<file path="src/rtl/pulse_gen_pkg.sv">
// Shared types for the pulse_gen tick generator: state encoding, default
// parameters and a small state decode helper.
package pulse_gen_pkg;

    typedef enum logic [1:0] {
        ST_IDLE  = 2'b00,
        ST_RUN   = 2'b01,
        ST_PAUSE = 2'b10
    } state_e;

    localparam int unsigned WIDTH_DEFAULT = 25;
    localparam int unsigned LIMIT_DEFAULT = 250_000;

    function automatic logic is_active(state_e s);
        return s != ST_IDLE;
    endfunction

endpackage

</file>
<file path="src/rtl/pulse_gen_if.sv">
// Control and status bundle of pulse_gen. The master drives the control
// strobes and levels; the slave (pulse_gen) returns tick, count and status.
interface pulse_gen_if #(
    parameter int unsigned WIDTH = 25
) ();

    logic             start;
    logic             stop;
    logic             en;
    logic             oneshot;
    logic             load;
    logic [WIDTH-1:0] limit_in;
    logic             pulse_out;
    logic [WIDTH-1:0] count;
    logic             busy;
    logic             load_ack;

    modport master (
        output start, stop, en, oneshot, load, limit_in,
        input  pulse_out, count, busy, load_ack
    );

    modport slave (
        input  start, stop, en, oneshot, load, limit_in,
        output pulse_out, count, busy, load_ack
    );

endinterface

</file>
<file path="src/rtl/pulse_gen.sv">
// Programmable tick generator: one-cycle pulse every limit_q cycles, periodic
// or one-shot, with pause/stop and a shadowed period that commits at a wrap.
module pulse_gen
    import pulse_gen_pkg::*;
#(
    parameter int unsigned WIDTH         = WIDTH_DEFAULT,
    parameter int unsigned DEFAULT_LIMIT = LIMIT_DEFAULT
) (
    input  logic        clk,
    input  logic        rst_n,
    pulse_gen_if.slave  bus
);

    state_e           state_q, state_d;
    logic [WIDTH-1:0] count_q, count_d;
    logic [WIDTH-1:0] limit_q, limit_d;
    logic [WIDTH-1:0] shadow_q, shadow_d;
    logic             os_q, os_d;
    logic             pend_q, pend_d;
    logic             pulse_q, pulse_d;
    logic             ack_q, ack_d;
    logic             busy_q;

    logic             running;
    logic             at_end;
    logic             wrap;
    logic             pend_now;
    logic             commit;
    logic             start_ok;
    logic [WIDTH-1:0] last_count;
    logic [WIDTH-1:0] new_limit;
    logic [WIDTH-1:0] start_limit;

    // NOTE: every signal written in an always_comb gets a default first so no latch is inferred.
    always_comb begin : decode
        running     = is_active(state_q);
        last_count  = limit_q - WIDTH'(1);
        at_end      = (limit_q != '0) && (count_q == last_count);
        wrap        = running && bus.en && !bus.stop && !bus.start && at_end;
        pend_now    = pend_q || bus.load;
        new_limit   = bus.load ? bus.limit_in : shadow_q;
        commit      = pend_now && (!running || wrap);
        // In IDLE a pending or same-cycle load commits on this edge, so start
        // must judge the period it is about to run with.
        start_limit = commit ? new_limit : limit_q;
        start_ok    = bus.start && (running || start_limit != '0);
    end

    always_comb begin : fsm_next
        state_d = state_q;
        count_d = count_q;
        os_d    = os_q;
        pulse_d = 1'b0;
        if (bus.stop) begin
            state_d = ST_IDLE;
            count_d = '0;
        end else if (start_ok) begin
            state_d = ST_RUN;
            count_d = '0;
            os_d    = bus.oneshot;
        end else begin
            unique case (state_q)
                ST_RUN:   if (!bus.en) state_d = ST_PAUSE;
                ST_PAUSE: if (bus.en)  state_d = ST_RUN;
                default:  ;
            endcase
            // Counting resumes on the very edge that leaves PAUSE.
            if (running && bus.en) begin
                if (wrap) begin
                    count_d = '0;
                    pulse_d = 1'b1;
                    if (os_q) state_d = ST_IDLE;
                end else begin
                    count_d = count_q + WIDTH'(1);
                end
            end
        end
    end

    always_comb begin : reload_next
        limit_d  = limit_q;
        shadow_d = shadow_q;
        pend_d   = pend_q;
        ack_d    = 1'b0;
        if (commit) begin
            limit_d = new_limit;
            pend_d  = 1'b0;
            ack_d   = 1'b1;
        end else if (bus.load) begin
            shadow_d = bus.limit_in;
            pend_d   = 1'b1;
        end
    end

    // NOTE: sequential state uses non-blocking assignments so all flops update from pre-edge values.
    always_ff @(posedge clk or negedge rst_n) begin : state_count_regs
        if (!rst_n) begin
            state_q <= ST_IDLE;
            count_q <= '0;
            os_q    <= 1'b0;
        end else begin
            state_q <= state_d;
            count_q <= count_d;
            os_q    <= os_d;
        end
    end

    always_ff @(posedge clk or negedge rst_n) begin : reload_regs
        if (!rst_n) begin
            limit_q  <= WIDTH'(DEFAULT_LIMIT);
            // NOTE: the shadow is a plain register, not a memory, so it is reset to a known value too.
            shadow_q <= WIDTH'(DEFAULT_LIMIT);
            pend_q   <= 1'b0;
        end else begin
            limit_q  <= limit_d;
            shadow_q <= shadow_d;
            pend_q   <= pend_d;
        end
    end

    always_ff @(posedge clk or negedge rst_n) begin : output_regs
        if (!rst_n) begin
            pulse_q <= 1'b0;
            busy_q  <= 1'b0;
            ack_q   <= 1'b0;
        end else begin
            pulse_q <= pulse_d;
            busy_q  <= is_active(state_d);
            ack_q   <= ack_d;
        end
    end

    assign bus.pulse_out = pulse_q;
    assign bus.count     = count_q;
    assign bus.busy      = busy_q;
    assign bus.load_ack  = ack_q;

endmodule
</file>
<file path="src/flat_wrapper.sv">
// flat-port wrapper written by rule: the top's interface ports become plain ports
module pulse_gen_flat import pulse_gen_pkg::*;
#(
    parameter int unsigned WIDTH         = WIDTH_DEFAULT,
    parameter int unsigned DEFAULT_LIMIT = LIMIT_DEFAULT
)
  (clk, rst_n, bus_start, bus_stop, bus_en, bus_oneshot, bus_load, bus_limit_in, bus_pulse_out, bus_count, bus_busy, bus_load_ack);
  pulse_gen_if #(.WIDTH(WIDTH)) bus_i ();
  input  logic clk;
  input  logic rst_n;
  input wire logic [$bits(bus_i.start)-1:0] bus_start;
  input wire logic [$bits(bus_i.stop)-1:0] bus_stop;
  input wire logic [$bits(bus_i.en)-1:0] bus_en;
  input wire logic [$bits(bus_i.oneshot)-1:0] bus_oneshot;
  input wire logic [$bits(bus_i.load)-1:0] bus_load;
  input wire logic [$bits(bus_i.limit_in)-1:0] bus_limit_in;
  output wire logic [$bits(bus_i.pulse_out)-1:0] bus_pulse_out;
  output wire logic [$bits(bus_i.count)-1:0] bus_count;
  output wire logic [$bits(bus_i.busy)-1:0] bus_busy;
  output wire logic [$bits(bus_i.load_ack)-1:0] bus_load_ack;
  assign bus_i.start = bus_start;
  assign bus_i.stop = bus_stop;
  assign bus_i.en = bus_en;
  assign bus_i.oneshot = bus_oneshot;
  assign bus_i.load = bus_load;
  assign bus_i.limit_in = bus_limit_in;
  assign bus_pulse_out = bus_i.pulse_out;
  assign bus_count = bus_i.count;
  assign bus_busy = bus_i.busy;
  assign bus_load_ack = bus_i.load_ack;
  pulse_gen #(.WIDTH(WIDTH), .DEFAULT_LIMIT(DEFAULT_LIMIT)) u_core (.clk(clk), .rst_n(rst_n), .bus(bus_i));
endmodule
</file>
<file path="config.mk">
export PLATFORM = asap7
export DESIGN_NAME = pulse_gen_flat
export DESIGN_NICKNAME = d
export VERILOG_FILES = /design/src/rtl/pulse_gen_pkg.sv /design/src/rtl/pulse_gen_if.sv /design/src/rtl/pulse_gen.sv /design/src/flat_wrapper.sv
export SDC_FILE = /design/constraint.sdc
export NUM_CORES = 1
export LEC_CHECK = 0
export BUFFER_PORTS_ARGS = -buffer_cell BUFx2_ASAP7_75t_R
export CORE_MARGIN = 2.5
export CORE_UTILIZATION = 55
export CORNER = BC
export DETAILED_ROUTE_END_ITERATION = 10
export GPL_TIMING_DRIVEN = 0
export PLACE_DENSITY = 0.79
export SLEW_MARGIN = 10
export SYNTH_ARGS = -nofsm -noshare
export SYNTH_HDL_FRONTEND = slang
export SYNTH_SLANG_ARGS = --single-unit
export TNS_END_PERCENT = 20
</file>
<file path="constraint.sdc">
# times in ps, capacitances in fF
create_clock -name clk -period 385 [get_ports clk]
set_input_delay 77 -clock clk [delete_from_list [all_inputs] [get_ports clk]]
set_output_delay 77 -clock clk [all_outputs]
set_load 10 [all_outputs]
</file>
==> metrics.cfg, run 1 <==
[final_layout]
drive_above_1_share_pct = 37.6
finalCoreUtilization_pct = 67.5
final_cell_area_um2 = 107
diodes = 0
nets = 895
area_growth_pct = 18.0

[yosys]
synthFlopType = DFFASRHQNx1
ys_seq_elements = 82
yosysUniqueCellTypes = 46
syn-cell-area_um2 = 90.6
synthCells = 682
ys_seq_area_share_pct = 34.3
syn_area_per_cell_um2 = 0.133
yosysWarningCount = 1
synth-async-reset-ratio_pct = 100

[min_path]
hp-class = in2async

[route]
detail-route-antenna-nets = 0
routedWlPerCell_um = 2.13
firstDrtPassIters = 6
via_per_inst = 7.42
drt_wl_total_um = 2040
vias = 7125
dr.first_iter.drc_count = 142
drc_errors = 0

[die]
row_count = 46
die_x_um = 17.8
fp.dieH_um = 17.8
die-area_um2 = 318
core_um2 = 158
initial_utilization_pct = 57.2
io-pin-count = 60

[job]
cap_violations = 0

[clocking]
cts_buffers = 9
root_buffer = BUFx4
hold_buffers = 0
path_clk_slew_ps = 20
insertion_delay_ps = 49
cts_sinks = 82
h-tree-depth = 3
clock_path_buffers = 2
cts_tree = done

[global_routing]
grt_start_max_net_pins = 83
grt_usage_pct = 7.59
grt_pass1_vias = 6339
grt_overflow = 0
grt_pass1_wl_um = 3220

[critical_path]
crit_slowest_cell = DFFASRHQNx1
critPathMaxFanout = 6
worstPathArrival_ps = 460
r2r_setup_slack_ps = -39
cp-end-kind = flop
reg2reg_from = u_core.limit_q[5]
r2r_end = u_core.bus.count[2]
max_stage_delay_ps = 53
criticalPathCategory = reg2reg
path_delay_family = simple AND/OR/NAND/NOR gates
r2r_cells = 16
crit_buf_inv = 4
startpoint = u_core.limit_q[5]
path_depth = 16
path_cells = BUFx3, XNOR2x2, AO22x1, OR5x1, OR3x1, OR5x1, OR3x1, BUFx6f, BUFx12f, AO22x2, NAND2x1, AND4x1, AND3x1, NOR2x2, BUFx6f, NOR2x2
required_ps = 420
startpoint_type = flop
endpoint = u_core.bus.count[2]

[placed_design]
io_buffers = 58
dpl-instance-area_um2 = 101
routabilityCongestion = 0.591
dpl.hpwl_um = 1570

[timing]
layout_setup_ws_ps = -39.2
final_max_slew_viol_count = 0
timing.fmax_mhz = 2360
rsz0062_at_grt = true
worst_pin_slew_ps = 82.5
max_slew_margin_pct = 74.2
hold_violations = 0
skew_ps = 3.55
fin_crit_ps = 424
period_share_pct = 110
setup_violations = 29

[power]
intPower_w = 0.000599
pwr_density_cell_mw_per_mm2 = 8950
swShare_pct = 37.3
pwr-share-clk_pct = 22.0
ir_drop_uv = 2590
p_sw_w = 0.000357
p_leak_nw = 60.8
p_seq_share_pct = 37.3
comb_power_share_pct = 40.7

[status]
violations = setup timing
status = complete, but fails checks

[metrics by stage]
stage,setup slack [ps],total power [W],hold WS (ps),setup TNS [ps],instances
global route,-46.8,0.000985,34.5,-1155,960
floorplan,-9.17,0.000668,37.2,-207,763
global placement,-38.6,0.000718,38.2,-935,913
detailed placement,-40.1,0.000723,39.0,-973,913
finish,-39.2,0.000956,34.9,-936,960
CTS,-35.9,0.000947,38.5,-832,951
[worst reg2reg max path, stage delays in order (launching register included)]
cell and delay (ps):
DFFASRHQNx1 53, BUFx3 20, XNOR2x2 26, AO22x1 18, OR5x1 34, OR3x1 23, OR5x1 35, OR3x1 28
BUFx6f 19, BUFx12f 17, AO22x2 20, NAND2x1 11, AND4x1 28, AND3x1 24, NOR2x2 19, BUFx6f 25
NOR2x2 10
[layer usage]
metal  up-vias  GRT usage (%)  routed length, um
M3         486           15.6               1010
M7           -              0                  0
M4          65           2.03                221
M2        3930           16.9                726
M1        2640              -                  -
M5           4           2.30                 72
M6           0              0                  5
[power by group through the flow]
stage / combinational (W) / clock, W / sequential [W]
floorplan: 0.000313 / 0 / 0.000355
detailed placement: 0.000356 / 0 / 0.000367
CTS: 0.000379 / 0.000212 / 0.000356
global placement: 0.000352 / 0 / 0.000366
global route: 0.000404 / 0.000222 / 0.000359
finish: 0.000390 / 0.000210 / 0.000356
[sequential cells by signal (all words and copies together) (netlist names)]
signal / cells
u_core.pend_q: 1
u_core.limit_q: 25
u_core.os_q: 1
u_core.state_q: 2
u_core.bus.count: 25
u_core.bus.pulse_out: 1
u_core.bus.busy: 1
u_core.bus.load_ack: 1
u_core.shadow_q: 25
[cell usage after synthesis, drive strengths merged (3+ instances only)]
cell,count,share of area [%]
XNOR2,27,4.8
OR5,5,0.64
AO22,3,0.43
AOI22,6,0.97
OA211,24,3.1
AND3,46,4.5
NOR2,46,5.8
XOR2,17,3.0
AO32,6,0.82
OR3,66,6.4
OR4,8,0.90
AND5,11,1.6
BUF,39,4.4
AO21,39,3.8
OA21,31,3.5
NOR3,3,0.53
AOI21,16,2.1
NAND2,46,4.4
OAI21,8,1.0
AND2,23,2.3
AND4,23,2.6
OR2,16,1.5
DFFASRHQN,82,34
INV,76,3.7
[worst min path at each step]
stage | slack (ps) | to
floorplan | 37 | u_core.shadow_q[13]
global placement | 38 | u_core.shadow_q[13]
detailed placement | 39 | u_core.shadow_q[13]
CTS | 38 | u_core.os_q
global route | 34 | u_core.bus.count[22]
finish | 35 | u_core.bus.count[22]
[final cells by class]
| class | count | area [um^2] |
|---|---|---|
| plain buffers | 39 | 4.04 |
| clock buffers | 13 | 1.47 |
| flip-flops and latches | 82 | 31.1 |
| multi-input cells | 484 | 52.7 |
| fillers | 793 | 51.4 |
| inverters | 76 | 3.35 |
| well taps | 92 | 2.68 |
| tie cells | 82 | 3.59 |
| clock inverters | 3 | 0.248 |
| repair buffers | 89 | 7.74 |
[cell families after synthesis]
| kind of cell | after synthesis | share of synthesized area (%) |
|---|---|---|
| and+or+nand+nor | 295 | 31.6 |
| AOI/OAI and AO/OA | 144 | 18.0 |
| buffers and inverters | 115 | 8.06 |
| DFF | 82 | 34.3 |
| xor gates and xnor gates | 44 | 7.84 |
| adders and majority gates | 1 | 0.145 |
| other | 1 | 0.0483 |
[cells in the final DEF (no fill, tap or decap), types with 3 or more instances in the layout]
cell type	n
AND2x2	21
OA211x2	24
AND4x1	19
OR5x1	5
OA21x2	31
OAI21x1	8
AO32x2	3
OR2x2	16
BUFx12f	4
AO32x1	3
BUFx2	90
OR3x1	65
AND3x1	42
AOI21x1	16
BUFx6f	11
NOR2x1	25
AOI22x1	6
NOR3x1	3
AND4x2	4
INVx1	74
NOR2x2	21
TIEHIx1	82
DFFASRHQNx1	82
XOR2x2	15
AND5x1	9
XNOR2x2	26
BUFx4	9
AO21x1	39
BUFx3	21
NAND2x1	46
OR4x1	8
[what timing repair did]
action	4_1_cts	5_1_grt
pin swaps	14	14
resized for setup	9	6
endpoints found under the setup margin	30	39
gates cloned	4	0
setup buffers	18	7
(Power assumes the default switching activity.)
==> run 2: changes to the inputs <==
--- a/config.mk
+++ b/config.mk
@@ -11,7 +11,7 @@
 export CORNER = BC
 export DETAILED_ROUTE_END_ITERATION = 10
 export GPL_TIMING_DRIVEN = 0
-export PLACE_DENSITY = 0.79
+export PLACE_DENSITY = 0.76
 export SLEW_MARGIN = 10
 export SYNTH_ARGS = -nofsm -noshare
 export SYNTH_HDL_FRONTEND = slang
==> constraint.sdc (replaced) <==
# times in ps, capacitances in fF
create_clock -name clk -period 490 [get_ports clk]
set_input_delay 98 -clock clk [delete_from_list [all_inputs] [get_ports clk]]
set_output_delay 98 -clock clk [all_outputs]
set_load 10 [all_outputs]
==> metrics.cfg, run 2 (synthesized netlist as in run 1, its figures left out) <==
[critical_path]
startpoint_type = flop  ; unchanged
crit_buf_inv = 4  ; unchanged
path_cells = AND4x1, BUFx6f, AND2x4, BUFx12f, AND3x2, XNOR2x2, OR4x1, OR3x1, BUFx6f, BUFx12f, AO22x1, NAND2x1, AND4x1, AO31x2, AND3x2, AO32x2  ; was BUFx3, XNOR2x2, AO22x1, OR5x1, OR3x1, OR5x1, OR3x1, BUFx6f, BUFx12f, AO22x2, NAND2x1, AND4x1, AND3x1, NOR2x2, BUFx6f, NOR2x2
path_delay_family = simple AND/OR/NAND/NOR gates  ; unchanged
path_depth = 16  ; unchanged
max_stage_delay_ps = 63  ; was 53 ps
worstPathArrival_ps = 484  ; was 460 ps
criticalPathCategory = reg2reg  ; unchanged
crit_slowest_cell = DFFASRHQNx1  ; unchanged
cp-end-kind = flop  ; unchanged
r2r_cells = 16  ; unchanged
critPathMaxFanout = 10  ; was 6
required_ps = 525  ; was 420 ps

[timing]
hold_violations = 0  ; unchanged
setup_tns_ps = 0  ; was -936 ps
skew_ps = 3.40  ; was 3.55 ps
setup_violations = 0  ; was 29
period_share_pct = 91.8  ; was 110%
max_slew_margin_pct = 71.2  ; was 74.2%
worst_pin_slew_ps = 92.2  ; was 82.5 ps
fin_crit_ps = 450  ; was 424 ps
layout_setup_ws_ps = 40.3  ; was -39.2 ps
final_max_slew_viol_count = 0  ; unchanged
rsz0062_at_grt = false  ; was true
timing.fmax_mhz = 2220  ; was 2360 MHz

[die]
core_um2 = 158  ; unchanged
fp.dieH_um = 17.8  ; unchanged
die_x_um = 17.8  ; unchanged
row_count = 46  ; unchanged
die-area_um2 = 318  ; unchanged
initial_utilization_pct = 57.2  ; unchanged
io-pin-count = 60  ; unchanged

[clocking]
insertion_delay_ps = 49  ; about the same
root_buffer = BUFx4  ; unchanged
path_clk_slew_ps = 19  ; was 20 ps
cts_resized = 0  ; was 9
cts_buffers = 9  ; unchanged
clock_path_buffers = 2  ; unchanged
postCtsSetupRepairBufs = 0  ; was 18
cts_sinks = 82  ; unchanged
h-tree-depth = 3  ; unchanged
hold_buffers = 0  ; unchanged
cts_tree = done  ; unchanged

[route]
dr.first_iter.drc_count = 161  ; was 142
drc_errors = 0  ; unchanged
drt_wl_total_um = 2030  ; was 2040 um
routedWlPerCell_um = 2.18  ; was 2.13 um
vias = 6955  ; was 7125
via_per_inst = 7.47  ; was 7.42
firstDrtPassIters = 4  ; was 6
detail-route-antenna-nets = 0  ; unchanged

[final_layout]
nets = 866  ; was 895
diodes = 0  ; unchanged
layout_common_cells = BUFx2, DFFASRHQNx1, TIEHIx1, INVx1, OR3x1  ; unchanged
area_growth_pct = 14.2  ; was 18.0%
drive_above_1_share_pct = 34.2  ; was 37.6%
final_common_cell = BUFx2  ; unchanged

[power]
pwr_density_cell_mw_per_mm2 = 7110  ; was 8950 mW/mm^2
p_leak_nw = 57.1  ; was 60.8 nW
ir_drop_uv = 1960  ; was 2590 uV

[placed_design]
io_buffers = 58  ; unchanged
dpl.hpwl_um = 1630  ; was 1570 um
routabilityCongestion = 0.592  ; was 0.591
pre_cts_slack_ps = 42.5  ; was -40.1 ps

[global_routing]
grt_pass1_wl_um = 3180  ; was 3220 um
grt_pass1_vias = 6295  ; was 6339
grt_overflow = 0  ; unchanged
grt_usage_pct = 7.53  ; was 7.59%
grt_start_max_net_pins = 34  ; was 83

[min_path]
whs_path_depth = 1
hp-class = reg2reg  ; was in2async

[status]
status = finished, final reports clean  ; was complete, but fails checks

[job]
cap_violations = 0  ; unchanged

==> run 2: changes by cell type in the layout (fill, tap and decap cells not counted), sizes merged <==
cell / previous run / this run
BUF: 141 / 112
==> run 2: final cells by class <==
cell class                      instances  area (um^2)
Fill cell                             881         54.8
Clock buffer                           13         1.52
Inverter                               76         3.32
Sequential cell                        82         31.1
Multi-Input combinational cell        484         52.2
Timing Repair Buffer                   60         4.87
Clock inverter                          3        0.262
Buffer                                 39         3.98
Tie cell                               82         3.59
Tap cell                               92         2.68
==> run 2: power breakdown <==
part           total (W)  internal, W  switching [W]  leakage (nW)
Sequential      0.000282     0.000240      0.0000422          9.19
Combinational   0.000285     0.000141       0.000143          46.6
Clock           0.000169    0.0000778      0.0000915          1.38
Total           0.000736     0.000459       0.000277          57.1
==> run 2: worst register-to-register path: stages, from the launching register on <==
cell and delay (ps):
DFFASRHQNx1 63, AND4x1 32, BUFx6f 17, AND2x4 18
BUFx12f 15, AND3x2 30, XNOR2x2 28, OR4x1 30
OR3x1 26, BUFx6f 18, BUFx12f 19, AO22x1 23
NAND2x1 12, AND4x1 27, AO31x2 25, AND3x2 28
AO32x2 24
==> run 2: routing by layer <==
metal | GRT usage, % | wire, um | vias to the layer above | part of all wire (%)
M7 | 0 | 0 | - | 0
M6 | 0 | 0 | 0 | 0
M5 | 2.39 | 75 | 2 | 3.7
M4 | 2.06 | 202 | 60 | 10
M3 | 15.4 | 1020 | 443 | 50
M2 | 16.6 | 730 | 3868 | 36
M1 | - | - | 2582 | -
==> run 2: path summary, 6_finish.rpt <==
path	start	endpoint	slack, ps
setup / recovery	u_core.limit_q[5]	u_core.bus.count[15]	40
hold / removal	u_core.shadow_q[13]	u_core.shadow_q[13]	39
setup reg to reg	u_core.limit_q[5]	u_core.bus.count[15]	40
hold reg to reg	u_core.shadow_q[13]	u_core.shadow_q[13]	39
max in group asynchronous	rst_n	u_core.shadow_q[12]	317
min in group asynchronous	rst_n	u_core.bus.count[22]	57
==> run 2: stage by stage <==
| step | std cells | power (W) | util [%] | hold WS [ps] | instance area [um^2] |
|---|---|---|---|---|---|
| after CTS | 931 | 0.000735 | 65.4 | 38.6 | 103 |
| after global placement | 913 | 0.000563 | 63.8 | 38.0 | 101 |
| after detailed placement | 915 | 0.000569 | 64.2 | 38.5 | 102 |
| final | 931 | 0.000736 | 65.4 | 38.6 | 103 |
| after global routing | 931 | 0.000758 | 65.4 | 38.8 | 103 |
| after floorplan | 763 | 0.000524 | - | 37.2 | 94.1 |
==> run 3: changes to the inputs <==
--- a/config.mk
+++ b/config.mk
@@ -10,7 +10,7 @@
 export CORE_UTILIZATION = 55
 export CORNER = BC
 export DETAILED_ROUTE_END_ITERATION = 10
-export GPL_TIMING_DRIVEN = 0
+export GPL_TIMING_DRIVEN = 1
 export PLACE_DENSITY = 0.76
 export SLEW_MARGIN = 10
 export SYNTH_ARGS = -nofsm -noshare
==> metrics.cfg, run 3 (synthesized netlist as in run 1, its figures left out) <==
[min_path]
hp-class = reg2reg  ; unchanged

[final_layout]
drive_above_1_share_pct = 31.9  ; was 34.2%
nets = 839  ; was 866
diodes = 0  ; unchanged
area_growth_pct = 10.5  ; was 14.2%
layout_common_cells = DFFASRHQNx1, TIEHIx1, INVx1, OR3x1, BUFx2  ; was BUFx2, DFFASRHQNx1, TIEHIx1, INVx1, OR3x1
final_cell_area_um2 = 100  ; was 103 um^2

[power]
intPower_w = 0.000445  ; was 0.000459 W
pwr_density_cell_mw_per_mm2 = 7150  ; was 7110 mW/mm^2
p_leak_nw = 53.4  ; was 57.1 nW
ir_drop_uv = 2170  ; was 1960 uV
p_seq_share_pct = 41.0  ; was 38.3%
p_sw_w = 0.000270  ; was 0.000277 W
pwr-share-clk_pct = 22.6  ; was 23.0%
comb_power_share_pct = 36.5  ; was 38.7%
swShare_pct = 37.8  ; was 37.6%

[clocking]
cts_buffers = 9  ; unchanged
cts_resized = 0  ; unchanged
path_clk_slew_ps = 19  ; about the same
h-tree-depth = 3  ; unchanged
hold_buffers = 0  ; unchanged
clock_path_buffers = 2  ; unchanged
cts_tree = done  ; unchanged
insertion_delay_ps = 49  ; about the same
cts_sinks = 82  ; unchanged
postCtsSetupRepairBufs = 0  ; unchanged
root_buffer = BUFx4  ; unchanged

[critical_path]
path_cells = AND4x1, AND2x4, AND3x2, XNOR2x2, OR4x1, OR3x1, BUFx3, AO22x1, NAND2x1, AND4x1, AND3x1, NOR2x2, BUFx3, NOR2x1  ; was AND4x1, BUFx6f, AND2x4, BUFx12f, AND3x2, XNOR2x2, OR4x1, OR3x1, BUFx6f, BUFx12f, AO22x1, NAND2x1, AND4x1, AO31x2, AND3x2, AO32x2
worstPathArrival_ps = 490  ; was 484 ps
criticalPathCategory = reg2reg  ; unchanged
crit_buf_inv = 2  ; was 4
max_stage_delay_ps = 60  ; was 63 ps
startpoint_type = flop  ; unchanged
cp-end-kind = flop  ; unchanged
critPathMaxFanout = 17  ; was 10
crit_slowest_cell = DFFASRHQNx1  ; unchanged
path_delay_family = simple AND/OR/NAND/NOR gates  ; unchanged
required_ps = 524  ; was 525 ps

[timing]
fin_crit_ps = 456  ; was 450 ps
setup_tns_ps = 0  ; unchanged
skew_ps = 3.53  ; was 3.40 ps
hold_violations = 0  ; unchanged
timing.fmax_mhz = 2190  ; was 2220 MHz
period_share_pct = 93.0  ; was 91.8%
max_slew_margin_pct = 32.0  ; was 71.2%
setup_violations = 0  ; unchanged
final_max_slew_viol_count = 0  ; unchanged
layout_setup_ws_ps = 34.2  ; was 40.3 ps
rsz0062_at_grt = false  ; unchanged
worst_pin_slew_ps = 217  ; was 92.2 ps

[die]
die_x_um = 17.8  ; unchanged
row_count = 46  ; unchanged
fp.dieH_um = 17.8  ; unchanged
io-pin-count = 60  ; unchanged
core_um2 = 158  ; unchanged
die-area_um2 = 318  ; unchanged
initial_utilization_pct = 57.2  ; unchanged

[placed_design]
dpl.hpwl_um = 1510  ; was 1630 um
dpl-instance-area_um2 = 98.4  ; was 102 um^2
pre_cts_slack_ps = 34.9  ; was 42.5 ps
io_buffers = 59  ; was 58
routabilityCongestion = 0.606  ; was 0.592

[route]
routedWlPerCell_um = 2.13  ; was 2.18 um
dr.first_iter.drc_count = 181  ; was 161
via_per_inst = 7.46  ; was 7.47
drc_errors = 0  ; unchanged
firstDrtPassIters = 4  ; unchanged
detail-route-antenna-nets = 0  ; unchanged
vias = 6739  ; was 6955
drt_wl_total_um = 1930  ; was 2030 um

[global_routing]
grt_start_max_net_pins = 58  ; was 34
grt_overflow = 0  ; unchanged
grt_pass1_vias = 6043  ; was 6295
grt_usage_pct = 7.16  ; was 7.53%
grt_pass1_wl_um = 3030  ; was 3180 um

[status]
status = finished, final reports clean  ; unchanged

[job]
cap_violations = 0  ; unchanged

## run 3: changes by cell type in the layout (fill, tap and decap cells not counted)
cell	delta
BUFx12f	-4
BUFx6f	-2
BUFx8	-2
BUFx16f	-2
BUFx3	+9
BUFx2	-28
BUFx12	+1
## run 3: worst paths after layout
kind	from	slack [ps]	to	depth (start not counted)
worst min register to register	u_core.shadow_q[13]	39	u_core.shadow_q[13]	1
worst max-delay path	u_core.limit_q[3]	34	u_core.bus.count[17]	14
worst max register to register	u_core.limit_q[3]	34	u_core.bus.count[17]	14
max in group asynchronous	rst_n	287	u_core.bus.count[24]	2
worst min-delay path	u_core.shadow_q[13]	39	u_core.shadow_q[13]	1
min in group asynchronous	rst_n	87	u_core.bus.load_ack	1
## run 3: worst reg2reg max path, stage by stage (launching register included)
cell and delay (ps):
DFFASRHQNx1 60, AND4x1 49, AND2x4 27, AND3x2 34
XNOR2x2 28, OR4x1 31, OR3x1 28, BUFx3 27
AO22x1 29, NAND2x1 12, AND4x1 27, AND3x1 24
NOR2x2 22, BUFx3 34, NOR2x1 10
## run 3: routing by layer
metal / global-route usage [%] / routed length (um)
M2: 16.2 / 703
M6: 0 / 0
M7: 0 / 0
M4: 1.91 / 192
M5: 1.81 / 47
M3: 14.7 / 983
## run 3: metrics by stage
step           total power (W)  utilization, %  std cells  hold WS, ps
2_1_floorplan         0.000524               -        763         37.2
3_3_place_gp          0.000553            62.2        888         38.3
3_5_place_dp          0.000557            62.2        888         39.4
4_1_cts               0.000716            63.2        903         39.5
5_1_grt               0.000738            63.2        903         40.8
6_report              0.000716            63.2        903         39.3
## run 3: final cells by class
class | instances | area, um^2
clock buffers | 12 | 1.40
clock inverters | 3 | 0.262
fillers | 836 | 58.2
inverters | 76 | 3.32
multi-input cells | 484 | 52.2
flip-flops and latches | 82 | 31.1
well taps | 92 | 2.68
tie cells | 82 | 3.59
repair buffers | 72 | 5.61
## run 3: power by group through the flow
stage | sequential (W) | combinational [W] | clock [W]
CTS | 0.000293 | 0.000260 | 0.000163
finish | 0.000293 | 0.000261 | 0.000161
global placement | 0.000297 | 0.000256 | 0
global route | 0.000295 | 0.000271 | 0.000171
detailed placement | 0.000298 | 0.000259 | 0
floorplan | 0.000279 | 0.000245 | 0
